===== src/rtl/uart_pkg.sv =====
// -----------------------------------------------------------------------------
// uart_pkg
// Shared definitions for the configurable UART receiver:
//   - uart_state_t         : receiver FSM states
//   - UART_MAX_DATA_BITS   : widest supported data field
//   - UART_DEFAULT_CLK_DIV : clocks per bit for a 50 MHz clock at 9600 baud
//   - uart_parity()        : expected parity bit for a (zero-extended) data word
// -----------------------------------------------------------------------------
package uart_pkg;

    typedef enum logic [2:0] {
        S_IDLE   = 3'd0,
        S_START  = 3'd1,
        S_DATA   = 3'd2,
        S_PARITY = 3'd3,
        S_STOP   = 3'd4
    } uart_state_t;

    localparam int UART_MAX_DATA_BITS   = 9;
    localparam int UART_DEFAULT_CLK_DIV = 50_000_000 / 9600;  // 5208

    // Parity bit the transmitter should have sent. Even parity makes the total
    // count of ones (data + parity) even; odd parity makes it odd. Unused upper
    // data bits must be zero.
    function automatic logic uart_parity(input logic [UART_MAX_DATA_BITS-1:0] data,
                                         input logic                          odd);
        return (^data) ^ odd;
    endfunction

endpackage


===== src/rtl/uart_rx_sampler.sv =====
// -----------------------------------------------------------------------------
// uart_rx_sampler
// Line conditioning and bit timing for the UART receiver.
//   clk, rst_n  : clock, synchronous active-low reset
//   rx_i        : asynchronous serial line (idle high)
//   cnt_en      : from the FSM; high while a frame is in progress, low holds
//                 the bit counter at 0
//   start_edge  : synchronized line went 1 -> 0 (falling edge)
//   bit_tick    : decision cycle (cnt == CLK_DIV/2 + 1)
//   bit_val     : majority of the three mid-bit samples, valid with bit_tick
// -----------------------------------------------------------------------------
module uart_rx_sampler
    import uart_pkg::*;
#(
    parameter int CLK_DIV = UART_DEFAULT_CLK_DIV
) (
    input  logic clk,
    input  logic rst_n,
    input  logic rx_i,
    input  logic cnt_en,
    output logic start_edge,
    output logic bit_tick,
    output logic bit_val
);

    localparam int CW = $clog2(CLK_DIV);
    localparam int H  = CLK_DIV / 2;

    localparam logic [CW-1:0] CNT_MAX = CW'(CLK_DIV - 1);
    localparam logic [CW-1:0] SMP_A   = CW'(H - 1);
    localparam logic [CW-1:0] SMP_B   = CW'(H);
    localparam logic [CW-1:0] SMP_C   = CW'(H + 1);

    logic          sync_meta;
    logic          synced;
    logic          hist;
    logic [CW-1:0] cnt;
    logic          samp_a;
    logic          samp_b;

    // NOTE: sequential state is assigned with <= so every register in the
    // block sees pre-edge values; the synchronizer chain depends on it.
    always_ff @(posedge clk) begin
        if (!rst_n) begin
            // History resets low, so the line must be seen high before a
            // falling edge can be reported.
            sync_meta <= 1'b0;
            synced    <= 1'b0;
            hist      <= 1'b0;
            cnt       <= '0;
            samp_a    <= 1'b0;
            samp_b    <= 1'b0;
        end else begin
            sync_meta <= rx_i;
            synced    <= sync_meta;
            hist      <= synced;

            if (!cnt_en || cnt == CNT_MAX) cnt <= '0;
            else                           cnt <= cnt + 1'b1;

            if (cnt == SMP_A) samp_a <= synced;
            if (cnt == SMP_B) samp_b <= synced;
        end
    end

    assign start_edge = hist & ~synced;
    assign bit_tick   = cnt_en && (cnt == SMP_C);
    // Third sample is the live synced value in the decision cycle.
    assign bit_val    = (samp_a & samp_b) | (samp_a & synced) | (samp_b & synced);

endmodule


===== src/rtl/uart_rx_cfg.sv =====
// -----------------------------------------------------------------------------
// uart_rx_cfg
// Parametrised UART receiver with 3-sample majority voting and a one-entry
// valid/ready output register that reports overrun.
//
// Optional feature macro: UART_RX_PARITY_EN
//   defined   : a parity bit follows the data bits and is checked per PARITY_ODD
//   undefined : no parity bit; parity_err_o is tied to 0
//
// Parameters: CLK_DIV (clocks per bit, >= 8), DATA_BITS (5..9, LSB first),
//             STOP_BITS (1 or 2), PARITY_ODD (1 = odd, 0 = even)
// Ports:
//   clk, rst_n    : clock, synchronous active-low reset
//   rx_i          : asynchronous serial line, idle high
//   data_o        : received data, held while valid_o
//   valid_o       : frame available
//   ready_i       : consumer accepts (transfer on valid_o && ready_i)
//   frame_err_o   : a stop bit was sampled 0 (qualified by valid_o)
//   parity_err_o  : parity mismatch (qualified by valid_o)
//   overrun_o     : one-cycle pulse when a completed frame is dropped
//   busy_o        : high whenever the FSM is not idle
// -----------------------------------------------------------------------------
module uart_rx_cfg
    import uart_pkg::*;
#(
    parameter int CLK_DIV    = UART_DEFAULT_CLK_DIV,
    parameter int DATA_BITS  = 8,
    parameter int STOP_BITS  = 1,
    parameter int PARITY_ODD = 0
) (
    input  logic                 clk,
    input  logic                 rst_n,
    input  logic                 rx_i,
    output logic [DATA_BITS-1:0] data_o,
    output logic                 valid_o,
    input  logic                 ready_i,
    output logic                 frame_err_o,
    output logic                 parity_err_o,
    output logic                 overrun_o,
    output logic                 busy_o
);

    localparam int IW = $clog2(DATA_BITS + 1);

    localparam logic [IW-1:0] LAST_DATA = IW'(DATA_BITS - 1);
    localparam logic [IW-1:0] LAST_STOP = IW'(STOP_BITS - 1);

    logic                 start_edge;
    logic                 bit_tick;
    logic                 bit_val;
    uart_state_t          state;
    logic [IW-1:0]        bit_idx;
    logic                 frame_err_acc;
    logic [DATA_BITS-1:0] shreg;
    logic                 stop_err;
    logic                 last_stop;
    logic                 load_ok;

    uart_rx_sampler #(
        .CLK_DIV (CLK_DIV)
    ) u_sampler (
        .clk        (clk),
        .rst_n      (rst_n),
        .rx_i       (rx_i),
        .cnt_en     (state != S_IDLE),
        .start_edge (start_edge),
        .bit_tick   (bit_tick),
        .bit_val    (bit_val)
    );

    // Frame error including the stop bit being decided right now.
    assign stop_err  = frame_err_acc | ~bit_val;
    assign last_stop = (state == S_STOP) && bit_tick && (bit_idx == LAST_STOP);
    // The output slot is free if empty or being drained this very cycle.
    assign load_ok   = !valid_o || ready_i;

`ifdef UART_RX_PARITY_EN
    localparam logic ODD = (PARITY_ODD != 0);

    logic par_err_acc;
    logic parity_err_q;
    logic par_exp;

    assign par_exp      = uart_parity(UART_MAX_DATA_BITS'(shreg), ODD);
    assign parity_err_o = parity_err_q;
`else
    assign parity_err_o = 1'b0;
`endif

    // NOTE: the shift register is not reset; every frame shifts in all
    // DATA_BITS positions before the value is used, and a reset mid-frame
    // discards the frame anyway.
    always_ff @(posedge clk) begin
        if (state == S_DATA && bit_tick) shreg <= {bit_val, shreg[DATA_BITS-1:1]};
    end

    always_ff @(posedge clk) begin
        if (!rst_n) begin
            state         <= S_IDLE;
            bit_idx       <= '0;
            frame_err_acc <= 1'b0;
            busy_o        <= 1'b0;
            data_o        <= '0;
            valid_o       <= 1'b0;
            frame_err_o   <= 1'b0;
            overrun_o     <= 1'b0;
`ifdef UART_RX_PARITY_EN
            par_err_acc   <= 1'b0;
            parity_err_q  <= 1'b0;
`endif
        end else begin
            overrun_o <= 1'b0;

            // Output stage: a handshake empties the slot unless a frame
            // completes in the same cycle and reloads it.
            if (valid_o && ready_i) valid_o <= 1'b0;
            if (last_stop) begin
                if (load_ok) begin
                    valid_o     <= 1'b1;
                    data_o      <= shreg;
                    frame_err_o <= stop_err;
`ifdef UART_RX_PARITY_EN
                    parity_err_q <= par_err_acc;
`endif
                end else begin
                    overrun_o <= 1'b1;
                end
            end

            unique case (state)
                S_IDLE: begin
                    if (start_edge) begin
                        state  <= S_START;
                        busy_o <= 1'b1;
                    end
                end
                S_START: begin
                    if (bit_tick) begin
                        if (bit_val) begin
                            // Line back high at mid start bit: a glitch.
                            state  <= S_IDLE;
                            busy_o <= 1'b0;
                        end else begin
                            state   <= S_DATA;
                            bit_idx <= '0;
                        end
                    end
                end
                S_DATA: begin
                    if (bit_tick) begin
                        if (bit_idx == LAST_DATA) begin
                            bit_idx       <= '0;
                            frame_err_acc <= 1'b0;
`ifdef UART_RX_PARITY_EN
                            state <= S_PARITY;
`else
                            state <= S_STOP;
`endif
                        end else begin
                            bit_idx <= bit_idx + 1'b1;
                        end
                    end
                end
`ifdef UART_RX_PARITY_EN
                S_PARITY: begin
                    if (bit_tick) begin
                        par_err_acc <= (bit_val != par_exp);
                        state       <= S_STOP;
                    end
                end
`endif
                S_STOP: begin
                    if (bit_tick) begin
                        if (bit_idx == LAST_STOP) begin
                            // Leave at mid stop bit so a start edge in the
                            // second half of the stop bit is not missed.
                            state  <= S_IDLE;
                            busy_o <= 1'b0;
                        end else begin
                            frame_err_acc <= stop_err;
                            bit_idx       <= bit_idx + 1'b1;
                        end
                    end
                end
                default: begin
                    state  <= S_IDLE;
                    busy_o <= 1'b0;
                end
            endcase
        end
    end

endmodule


===== config.mk =====
export PLATFORM = ihp-sg13g2
export DESIGN_NAME = uart_rx_cfg
export DESIGN_NICKNAME = d
export VERILOG_FILES = /design/src/rtl/uart_pkg.sv /design/src/rtl/uart_rx_sampler.sv /design/src/rtl/uart_rx_cfg.sv
export SDC_FILE = /design/constraint.sdc
export NUM_CORES = 1
export LEC_CHECK = 0
export BUFFER_PORTS_ARGS = -buffer_cell sg13g2_buf_1
export CAP_MARGIN = 30
export CORE_MARGIN = 18
export CORE_UTILIZATION = 44
export CTS_BUF_LIST = sg13g2_buf_4 sg13g2_buf_8
export DETAILED_ROUTE_END_ITERATION = 12
export PLACE_DENSITY = 0.67
export RECOVER_POWER = 50
export SYNTH_ARGS = -nofsm -noshare
export SYNTH_HDL_FRONTEND = slang
export SYNTH_SLANG_ARGS = --single-unit

===== constraint.sdc =====
create_clock -name clk -period 2.7 [get_ports clk]
set_clock_uncertainty 0.05 [all_clocks]
set_input_delay 0.27 -clock clk [delete_from_list [all_inputs] [get_ports clk]]
set_output_delay 0.27 -clock clk [all_outputs]
set_load 0.05 [all_outputs]

== Word-level counts from Yosys, hierarchy flattened ==
Index checks and enable logic that the tools add are counted.
Widths: inputs -> output; s select.
Storage, ports and cells
  logic and storage cells: 96
  output and inout bits: 13
  register bits after elaboration: 46
Operators by class
  muxes and demuxes: 30
  reduce and logical (&&, ||, !) cells: 21
  add/subtract/negate cells: 2
  equality and inequality tests: 17
  bitwise gates (word level): 11
Operator list (number)
  $eq 13x12->1 const B: 3
  $mux 4: 6
  $mux 3: 6
  $reduce_and 6->1: 3
  $ne 2x2->1 const B: 7
  $add 13x1->13 const B: 1
  $eq 13x13->1 const B: 1
  $mux 1: 13
  $pmux 3 s4: 1
  $pmux 4 s3: 1
  $reduce_bool 3->1: 2
  $logic_and 1x1->1: 5
  $reduce_and 5->1: 1
  $add 4x1->4 const B: 1
  $and 1x1->1: 4
  $eq 4x3->1 const B: 1
  $logic_not 4->1: 1
  $ne 2x1->1 const B: 2
  $not 1->1: 4
  $pmux 1 s4: 1
  $reduce_and 2->1: 2
  $eq 3x1->1 const B: 1
  $eq 3x2->1 const B: 1
  $eq 3x3->1 const B: 1
  other kinds (8): 12

== Logic depth before layout (Yosys ltp) ==
Gate-level depths: netlist (run 1).
  depth after elaboration: 8
  mapped depth: 7

== By module ==
Synthesis (run 1) repeated with hierarchy kept, for this count alone.
Unflattened totals
  cell total of the unflattened synthesis: 238
  area, all modules: 4263.8 um2
Modules (own cells, without submodules)
  uart_rx_cfg: seq. area each 1371.7 um2, times used 1, cells each 141, area an instance 2587.3 um2
  uart_rx_sampler: seq. area each 881.8 um2, times used 1, cells each 97, area an instance 1676.5 um2

== Least setup slack after synthesis (run 1) ==
Ideal clock, no wire load.
  path kind: register to register
  start point: register bit_idx[0]
  end point: register data_o[0]
  stages on the path, launching flop included: 7
  arrival: 1.058 ns
  buffers on the path: 1
  period minus slack after synthesis: 1.225 ns
  library setup time: 0.117 ns
  data required time: 2.533 ns
  slack: 1.475 ns
  cell sequence: dfrbpq_1 -> nor4_2 -> and4_1 -> nand4_1 -> buf_4 -> mux2_1 -> and2_1
On the way
  cells in the longest elaborated chain, start to end: 3
RTL lines
  start: declaration: RTL line uart_rx_cfg.sv:52  | logic [IW-1:0] bit_idx;
  start signal: assignment: RTL line uart_rx_cfg.sv:160  | bit_idx <= bit_idx + 1'b1;
  start signal: assignment: RTL line uart_rx_cfg.sv:181  | bit_idx <= bit_idx + 1'b1;
  $logic_not 4->1: RTL line uart_rx_cfg.sv:73  | assign last_stop = (state == S_STOP) && bit_tick && (bit_idx == LAST_STOP);
  $logic_and 1x1->1: RTL line uart_rx_cfg.sv:73
  $reduce_and 2->1 (no line)
  end signal: assignment: RTL line uart_rx_cfg.sv:120  | data_o <= shreg;
  end: declaration: RTL line uart_rx_cfg.sv:34  | output logic [DATA_BITS-1:0] data_o,
Every way passes these cells.
A chain may end at the register's enable or synchronous reset.

== Worst setup path in the final report (run 1) ==
  start point: register bit_idx[0]
  end point: register data_o[6]
Same word-level chain as after synthesis.

==> impl_metrics.toml, run 1 <==
[run_status]
status = "complete, no violations"

[critical_path]
r2r-end = "data_o[6]"
required_ps = 2760
critPathSlowestCell = "dfrbpq_1"
endpoint_kind = "register"
path_cells = "nor4_2 > and4_1 > nand4_1 > buf_1 > mux2_1 > and2_1"
critPathKind = "reg -> reg"
max_stage_delay_ps = 230
reg2reg_depth = 6
startpoint = "bit_idx[0]"
crit_arrival_ps = 1560
path_buf_inv = 1
reg2reg_slack_ps = 1200
critPathTopFamily = "simple AND/OR/NAND/NOR gates"
cp-start-kind = "register"
worstPathMaxFanout = 8
r2r-start = "bit_idx[0]"

[clock_tree]
post-cts-setup-buffer-count = 0
cts_root_buffer = "buf_4"
post_cts_resized = 0
cts_tree = "built"
numCtsBuffers = 9
htree_levels = 3
cts_max_path_buffers = 2
clk_latency_ps = 230
cts_sinks = 46
holdBufCountCts = 0
clk_pin_slew_worst_paths_ps = 50

[floorplan]
coreArea_um2 = 9163
rows = 25
boundaryPins = 17
n_tap_cell = 0
dieArea_um2 = 17810
initial_core_util = 0.4562
die_w_um = 133.5
die_h_um = 133.5

[synthesis]
synth-xor-area-share = 0.04167
synth-compound-area-share = 0.04425
synth_comb_area_leader = "simple AND/OR/NAND/NOR gates"
postSynthAreaPerCell_um2 = 18.10
muxShareOfSynthArea = 0.08681
synth_simple_gate_area_share = 0.2565
yosys_warnings = 1
synthCells = 231
synth_area_um2 = 4180
ys_seq_area_frac = 0.5391
synth.distinct_cells = 32
ys_ff_latch = 46

[flow_run]
cap_viol_max_count = 0

[global_routing]
grt_pass1_vias = 1692
grt_pass1_wl_um = 9590
grtUsageTotal = 0.04852
grt_max_degree = 9
antenna_found_initial = 0
grt_overflow_total = 0

[sta]
fmax_ghz = 0.6678
relSlewSlack = 0.8890
fin_hold_ws_ps = 140.3
fin_crit_sh = 0.5546
tightest_slew_ps = 278.3
layout_setup_ws_ps = 1202
finalHoldViolCount = 0
drv_fanout = 0
rsz0062_at_grt = "no"
min_period_ps = 1498
slew_violations = 0
setup_viol = 0
fin_setup_tns_ps = 0

[place]
hpwl_um = 4323
io_buffers = 15
gp_congestion = 0.4662
dp_cells = 290
place_ws_ps = 1190

[worst_hold_path]
hold_depth = 2
hold_start = "rx_i"
hold_path.class = "in -> reg"
min_to = "u_sampler.sync_meta"

[cells_and_area]
multi_input_area_um2 = 1791
antenna_cells = 0
regArea_um2 = 2253
fin_nets = 305
fin_cells = 301
layout-area-overhead-vs-synth_pct = 13.32
fill_cells = 543
drive_above_1_share = 0.04319
layout_common_cells = "dfrbpq_1, tiehi, nor2_1, and2_1, buf_1"
fin_util = 0.5170

[drt]
drc_errors = 0
first_pass_iters = 4
num_vias = 1624
wl_metal3_um = 2543
ant_nets = 0
wl_metal2_um = 3101
wl_per_cell_um = 19.08
drt_iter0_drc = 78
viasPerCell = 5.395
route.metal4.wl_um = 97
wl_um = 5742

[pwr]
leakage_nw = 287.2
powerDensity_nw_per_um2 = 258.9
ir_worst_vdd_mv = 1.706
## Yosys cell counts (all sizes together)
| cell type | instances | share of area |
|---|---|---|
| a22oi | 2 | 0.0052 |
| a21oi | 7 | 0.015 |
| nand2 | 13 | 0.023 |
| tiehi | 1 | 0.0017 |
| and4 | 4 | 0.014 |
| a221oi | 1 | 0.0035 |
| nor2b | 3 | 0.0065 |
| buf | 9 | 0.018 |
| and2 | 24 | 0.052 |
| nand3b | 2 | 0.0061 |
| inv | 8 | 0.010 |
| nor3 | 11 | 0.026 |
| nand2b | 7 | 0.015 |
| or2 | 1 | 0.0022 |
| dfrbpq | 46 | 0.54 |
| nor2 | 26 | 0.045 |
| xnor2 | 6 | 0.021 |
| mux2 | 20 | 0.087 |
| xor2 | 6 | 0.021 |
| tielo | 1 | 0.0017 |
| a21o | 1 | 0.0030 |
| or4 | 2 | 0.0074 |
| nand4 | 7 | 0.018 |
| nor4 | 7 | 0.023 |
| o21ai | 8 | 0.017 |
| nand3 | 8 | 0.017 |
## logic make-up (layout without fill, tap and decap cells)
logic type	count (synthesis)	count (layout)
flops	46	46
xor+xnor	12	12
buf+inv	17	42
other cells	2	47
compound gates	19	19
mux	20	20
simple gates	115	115
## state kept, by name (all words and copies together), names as in the netlist
register             count
overrun_o                1
u_sampler.sync_meta      1
bit_idx                  4
data_o                   8
valid_o                  1
frame_err_acc            1
busy_o                   1
u_sampler.samp_a         1
u_sampler.cnt           13
u_sampler.hist           1
u_sampler.synced         1
shreg                    8
frame_err_o              1
u_sampler.samp_b         1
state                    3
## final cells by class
class | instances | share of cell area
flip-flops and latches | 46 | 0.4757
multi-input cells | 166 | 0.3780
inverters | 8 | 0.009192
clock buffers | 9 | 0.02758
repair buffers | 23 | 0.03524
clock inverters | 2 | 0.002298
tie cells | 47 | 0.07200
## worst max-delay path by stage
stage	slack [ps]	cells after the start	end
final	1200	6	data_o[6]
after global routing	1030	7	data_o[1]
after CTS	1170	7	data_o[6]
after detailed placement	1190	7	data_o[6]
after global placement	1220	6	busy_o
after floorplan	1470	6	data_o[0]
## stage by stage
| step | instance area [µm²] | power (mW) |
|---|---|---|
| 6_report | 4737 | 1.226 |
| 5_1_grt | 4737 | 1.267 |
| 2_1_floorplan | 4507 | 0.9590 |
| 3_5_place_dp | 4600 | 0.9643 |
| 3_3_place_gp | 4600 | 0.9642 |
| 4_1_cts | 4741 | 1.236 |
## power by group
group	internal, mW	switching [mW]
Combinational	0.00733	0.0208
Clock	0.125	0.148
Sequential	0.923	0.00175
Total	1.06	0.171
## per-layer routing
| metal | GRT usage | part of all wire | up-vias |
|---|---|---|---|
| Metal5 | 0 | 0 | - |
| Metal4 | 0 | 0.017 | 0 |
| Metal2 | 0.1221 | 0.54 | 692 |
| Metal3 | 0.07739 | 0.44 | 15 |
| Metal1 | - | - | 917 |
No activity file was read; power rests on OpenSTA's default activity.
==> run 2, diff against run 1 <==
ABC_AREA = 1   (was default)
PLACE_DENSITY = 0.7   (was 0.67)
clock period = 1.3 ns   (was 2.7 ns; I/O delays follow)
==> run 2 against run 1 <==
Against the previous run: the flow now finishes with violations (negative setup slack); setup slack worse by 1200 ps; largest cell class unchanged; hold slack worse by 42 ps; sequential power is 130% higher; sequential cell count stayed put.
==> impl_metrics.toml, run 2 <==
[sta]
slew_violations = 0
drv_fanout = 0
tightest_slew_ps = 262.9
relSlewSlack = 0.8952
fin_crit_sh = 1.035
finalHoldViolCount = 0
rsz0062_at_grt = "yes"
min_period_ps = 1345
fmax_ghz = 0.7433
setup_viol = 11
layout_setup_ws_ps = -45.36

[cells_and_area]
layout_common_cells = "buf_1, tiehi, dfrbpq_1, nor2_1, inv_1"
final_common_cell = "buf_1"
layout-area-overhead-vs-synth_pct = 27.05
drive_above_1_share = 0.1572
stdcell_area_um2 = 5207
largest-register = "u_sampler.cnt"
fin_nets = 392
largestRegisters = "u_sampler.cnt x13, data_o x8, shreg x8"
multi_input_area_um2 = 1677
fill_cells = 520
fin_cells = 388
largest_register_ffs = 13
antenna_cells = 0
regArea_um2 = 2263

[drt]
route.metal4.wl_um = 67
ant_nets = 0
drt_iter0_drc = 111
num_vias = 1982
first_pass_iters = 4
wl_um = 6929
wl_per_cell_um = 17.86
wl_metal2_um = 4088
drc_errors = 0
wl_metal3_um = 2773
viasPerCell = 5.108

[global_routing]
grtUsageTotal = 0.05568
grt_max_degree = 9
top_usage_layer = "Metal2"
antenna_found_initial = 0
grt_overflow_total = 0
grt_use_metal3 = 0.08377
globalRoutemetal4Util = 0
grt_pass1_wl_um = 11010
grt_pass1_vias = 1910
grtUsagemetal2 = 0.1472

[critical_path]
reg2reg_depth = 10
crit_arrival_ps = 1400
critPathSlowestCell = "dfrbpq_2"
endpoint_kind = "register"
r2r-end = "state[1]"
path_buf_inv = 1
critPathKind = "reg -> reg"
cp-start-kind = "register"
required_ps = 1360
path_cells = "nor2_2 > buf_2 > nand4_1 > nor2_2 > nand3_1 > a21oi_2 > nand2_2 > nand2_1 > nand2_1 > nor2_1"
critPathTopFamily = "simple AND/OR/NAND/NOR gates"
r2r-start = "u_sampler.cnt[8]"
worstPathMaxFanout = 4
max_stage_delay_ps = 190
reg2reg_slack_ps = -50

[pwr]
powerDensity_nw_per_um2 = 671.1
leakage_nw = 258.1
ir_worst_vdd_mv = 4.823

[synthesis]
synth.distinct_cells = 25
postSynthAreaPerCell_um2 = 15.01
ys_seq_area_frac = 0.5498
muxShareOfSynthArea = 0.004427
yosys_warnings = 1
ys_ff_latch = 46
synth-compound-area-share = 0.07880
synth_area_leaders = "dfrbpq_1, nor2_1, nand2_1, inv_1, a21oi_1"
yosysMostFrequentCell = "nor2_1"
synthCells = 273
yosys-top-cells-count = "nor2_1, dfrbpq_1, inv_1, nand2_1, a21oi_1"
synth-xor-area-share = 0.007083
synth_area_um2 = 4099
ys.flop_type = "dfrbpq_1"
synth_simple_gate_area_share = 0.2922
yosysTopAreaCell = "dfrbpq_1"
synth_comb_area_leader = "simple AND/OR/NAND/NOR gates"
synth_top_area_share = 0.5498

[flow_run]
cap_viol_max_count = 0

[floorplan]
die_h_um = 132.5
rows = 25
coreArea_um2 = 9072
initial_core_util = 0.4518
n_tap_cell = 0
boundaryPins = 17
dieArea_um2 = 17560
die_w_um = 132.5

[clock_tree]
cts_sinks = 46
clk_latency_ps = 230
htree_levels = 3
clk_pin_slew_worst_paths_ps = 50
cts_root_buffer = "buf_4"
numCtsBuffers = 9
cts_max_path_buffers = 2
cts_tree = "built"

[place]
placed_cell_area_um2 = 4776
hpwl_um = 5061
dp_cells = 364
io_buffers = 15
gp_congestion = 0.4570

[run_status]
status = "complete, but fails checks"
violations = "negative setup slack"

[worst_hold_path]
hold_start = "ready_i"
min_to = "overrun_o"
hold_depth = 3
hold_path.class = "in -> reg"
## run 2: worst max-delay path by stage
stage	to	startpoint	slack, ps	depth (start not counted)
after CTS	state[1]	u_sampler.cnt[7]	-30	10
after floorplan	u_sampler.cnt[12]	u_sampler.cnt[2]	30	7
after global routing	bit_idx[3]	u_sampler.cnt[8]	-160	10
after detailed placement	state[1]	u_sampler.cnt[7]	-80	10
final	state[1]	u_sampler.cnt[8]	-50	10
after global placement	state[1]	u_sampler.cnt[7]	-50	10
## run 2: per-stage QoR
step	power, mW	utilization	setup TNS (ps)	worst slack, ps	hold WS (ps)
floorplan	2.607	-	0	27.85	163.1
global placement	2.792	0.5264	-110.6	-54.25	196.7
detailed placement	2.811	0.5264	-188.4	-81.21	198.0
CTS	3.405	0.5522	-69.06	-33.50	77.58
global route	3.676	0.5740	-2884	-163.2	103.6
finish	3.495	0.5740	-212.8	-45.36	98.62
## run 2: kinds of logic (layout without fill, tap and decap cells)
kind of cell,after synthesis,in the layout
other,2,47
buffers and inverters,43,113
DFF,46,46
muxes,1,1
AOI/OAI and AO/OA,35,35
xor gates and xnor gates,2,2
and+or+nand+nor,144,144
## run 2: timing repair
item,in CTS,in global routing
gates resized for setup,7,35
endpoints found under the hold margin,1,0
setup endpoints to repair,17,38
hold buffers,1,0
setup buffers,9,11
pin swaps,6,14
cloned,0,0
## run 2: cell type report
| class | instances | area share |
|---|---|---|
| flip-flops and latches | 46 | 0.4345 |
| multi-input cells | 182 | 0.3220 |
| repair buffers | 66 | 0.1125 |
| tie cells | 47 | 0.06551 |
| inverters | 36 | 0.03833 |
| clock buffers | 9 | 0.02509 |
| clock inverters | 2 | 0.002091 |
## run 2: worst reg2reg max path, stage by stage (launching register included)
cell,delay [ps]
dfrbpq_2,190
nor2_2,60
buf_2,80
nand4_1,190
nor2_2,110
nand3_1,140
a21oi_2,130
nand2_2,100
nand2_1,50
nand2_1,50
nor2_1,60
## run 2: per-layer routing
metal / vias to the layer above / part of all wire
Metal1: 1100 / -
Metal2: 863 / 0.59
Metal3: 19 / 0.40
Metal4: 0 / 0.0097
Metal5: - / 0
## run 2: power breakdown
part / internal [mW] / total [mW] / switching, mW
sequential: 2.06 / 2.10 / 0.0458
clock: 0.259 / 0.572 / 0.312
combinational: 0.296 / 0.821 / 0.525
==> run 3, diff against run 2 <==
==> constraint.sdc (replaced) <==
create_clock -name clk -period 1.3 [get_ports clk]
set_clock_uncertainty 0.05 [all_clocks]
set_input_delay 0.195 -clock clk [delete_from_list [all_inputs] [get_ports clk]]
set_output_delay 0.195 -clock clk [all_outputs]
set_load 0.05 [all_outputs]
==> run 3 against run 2 <==
Against the previous run: the run still ends with negative setup slack unresolved; hold slack got worse by 46 ps; combinational power about the same; first-iteration DRC count up 3.6%; sequential power hardly changed; die area stayed put; critical path depth is the same; critical endpoint unchanged; largest cell class unchanged.
==> impl_metrics.toml, run 3 (synthesis results as in run 2) <==
[global_routing]
grt_overflow_total = 0
grt_pass1_vias = 1905
grt_use_metal3 = 0.08357
grtUsagemetal2 = 0.1466
top_usage_layer = "Metal2"
grt_max_degree = 9
grtUsageTotal = 0.05550
antenna_found_initial = 0
grt_pass1_wl_um = 10970
globalRoutemetal4Util = 0

[critical_path]
startpoint = "u_sampler.cnt[8]"
r2r-start = "u_sampler.cnt[8]"
endpoint_kind = "register"
critPathKind = "reg -> reg"
worstPathMaxFanout = 4
required_ps = 1360
cp-start-kind = "register"
crit_arrival_ps = 1390

[sta]
finalHoldViolCount = 0
drv_fanout = 0
fmax_ghz = 0.7507
relSlewSlack = 0.8864
min_period_ps = 1332
layout_setup_ws_ps = -32.08
setup_viol = 10
fin_hold_ws_ps = 52.86
fin_crit_sh = 1.025
slew_violations = 0
tightest_slew_ps = 284.8
fin_setup_tns_ps = -143.5
rsz0062_at_grt = "yes"

[floorplan]
boundaryPins = 17
die_w_um = 132.5
rows = 25
n_tap_cell = 0
coreArea_um2 = 9072
die_h_um = 132.5
dieArea_um2 = 17560
initial_core_util = 0.4518

[clock_tree]
cts_root_buffer = "buf_4"
clk_pin_slew_worst_paths_ps = 50
cts_tree = "built"
cts_max_path_buffers = 2
htree_levels = 3
clk_latency_ps = 230
cts_sinks = 46
numCtsBuffers = 9

[cells_and_area]
layout_common_cells = "buf_1, tiehi, dfrbpq_1, nor2_1, inv_1"
stdcell_area_um2 = 5191
fill_cells = 522
regArea_um2 = 2263
drive_above_1_share = 0.1576
largestRegisters = "u_sampler.cnt x13, data_o x8, shreg x8"
final_common_cell = "buf_1"
multi_input_area_um2 = 1677
layout-area-overhead-vs-synth_pct = 26.65
fin_nets = 391
largest_register_ffs = 13
largest-register = "u_sampler.cnt"
antenna_cells = 0
fin_util = 0.5722
fin_cells = 387

[place]
gp_congestion = 0.4570
placed_cell_area_um2 = 4776
io_buffers = 15
dp_cells = 364
hpwl_um = 5061

[drt]
drc_errors = 0
wl_per_cell_um = 17.88
first_pass_iters = 4
wl_um = 6921
drt_iter0_drc = 115
viasPerCell = 5.101
num_vias = 1974
ant_nets = 0

[flow_run]
cap_viol_max_count = 0

[worst_hold_path]
hold_start = "rx_i"
hold_path.class = "in -> reg"

[run_status]
violations = "negative setup slack"
status = "complete, but fails checks"

[pwr]
powerDensity_nw_per_um2 = 672.7
leakage_nw = 258.5
ir_worst_vdd_mv = 4.821
run 3: cell types whose count changed in the layout (fill, tap and decap cells not counted):
cell	delta
dlygate4sd3_1	-1
run 3: worst max-delay path, cell delays in order (launching register included):
cell	delay, ps
dfrbpq_2	190
nor2_2	60
buf_2	80
nand4_1	180
nor2_2	110
nand3_1	140
a21oi_2	130
nand2_2	100
nand2_1	50
nand2_1	50
nor2_1	60
run 3: what timing repair did:
action | 4_1_cts | 5_1_grt
pin swaps | 6 | 14
hold buffers | 0 | 0
gates resized for setup | 7 | 35
setup buffers | 9 | 11
endpoints found under the setup margin | 17 | 38
cloned | 0 | 0
run 3: per-stage QoR:
| stage | total power, mW | setup slack (ps) |
|---|---|---|
| after global placement | 2.792 | -54.25 |
| after detailed placement | 2.811 | -81.21 |
| after global routing | 3.674 | -163.2 |
| final | 3.492 | -32.08 |
| after CTS | 3.403 | -33.50 |
| after floorplan | 2.607 | 27.85 |
run 3: layer usage:
| metal | part of all wire | routed length (µm) |
|---|---|---|
| Metal5 | 0 | 0 |
| Metal4 | 0.016 | 108 |
| Metal3 | 0.40 | 2762 |
| Metal2 | 0.59 | 4050 |
run 3: final cells by class:
type                       count  share of cell area
clock buffer                   9             0.02517
clock inverter                 2            0.002097
inverter                      36             0.03845
multi-input combinational    182              0.3230
sequential                    46              0.4359
tie                           47             0.06571
timing repair buffer          65              0.1098
run 3: final timing paths:
kind | end | slack [ps] | cells after the start
min | u_sampler.sync_meta | 50 | 3
max | state[1] | -30 | 10
min reg2reg | u_sampler.synced | 210 | 2
max reg2reg | state[1] | -30 | 10
run 3: power by group:
group	internal (mW)	switching (mW)	total (mW)
combinational	0.295	0.524	0.819
sequential	2.06	0.0458	2.10
clock	0.259	0.311	0.571
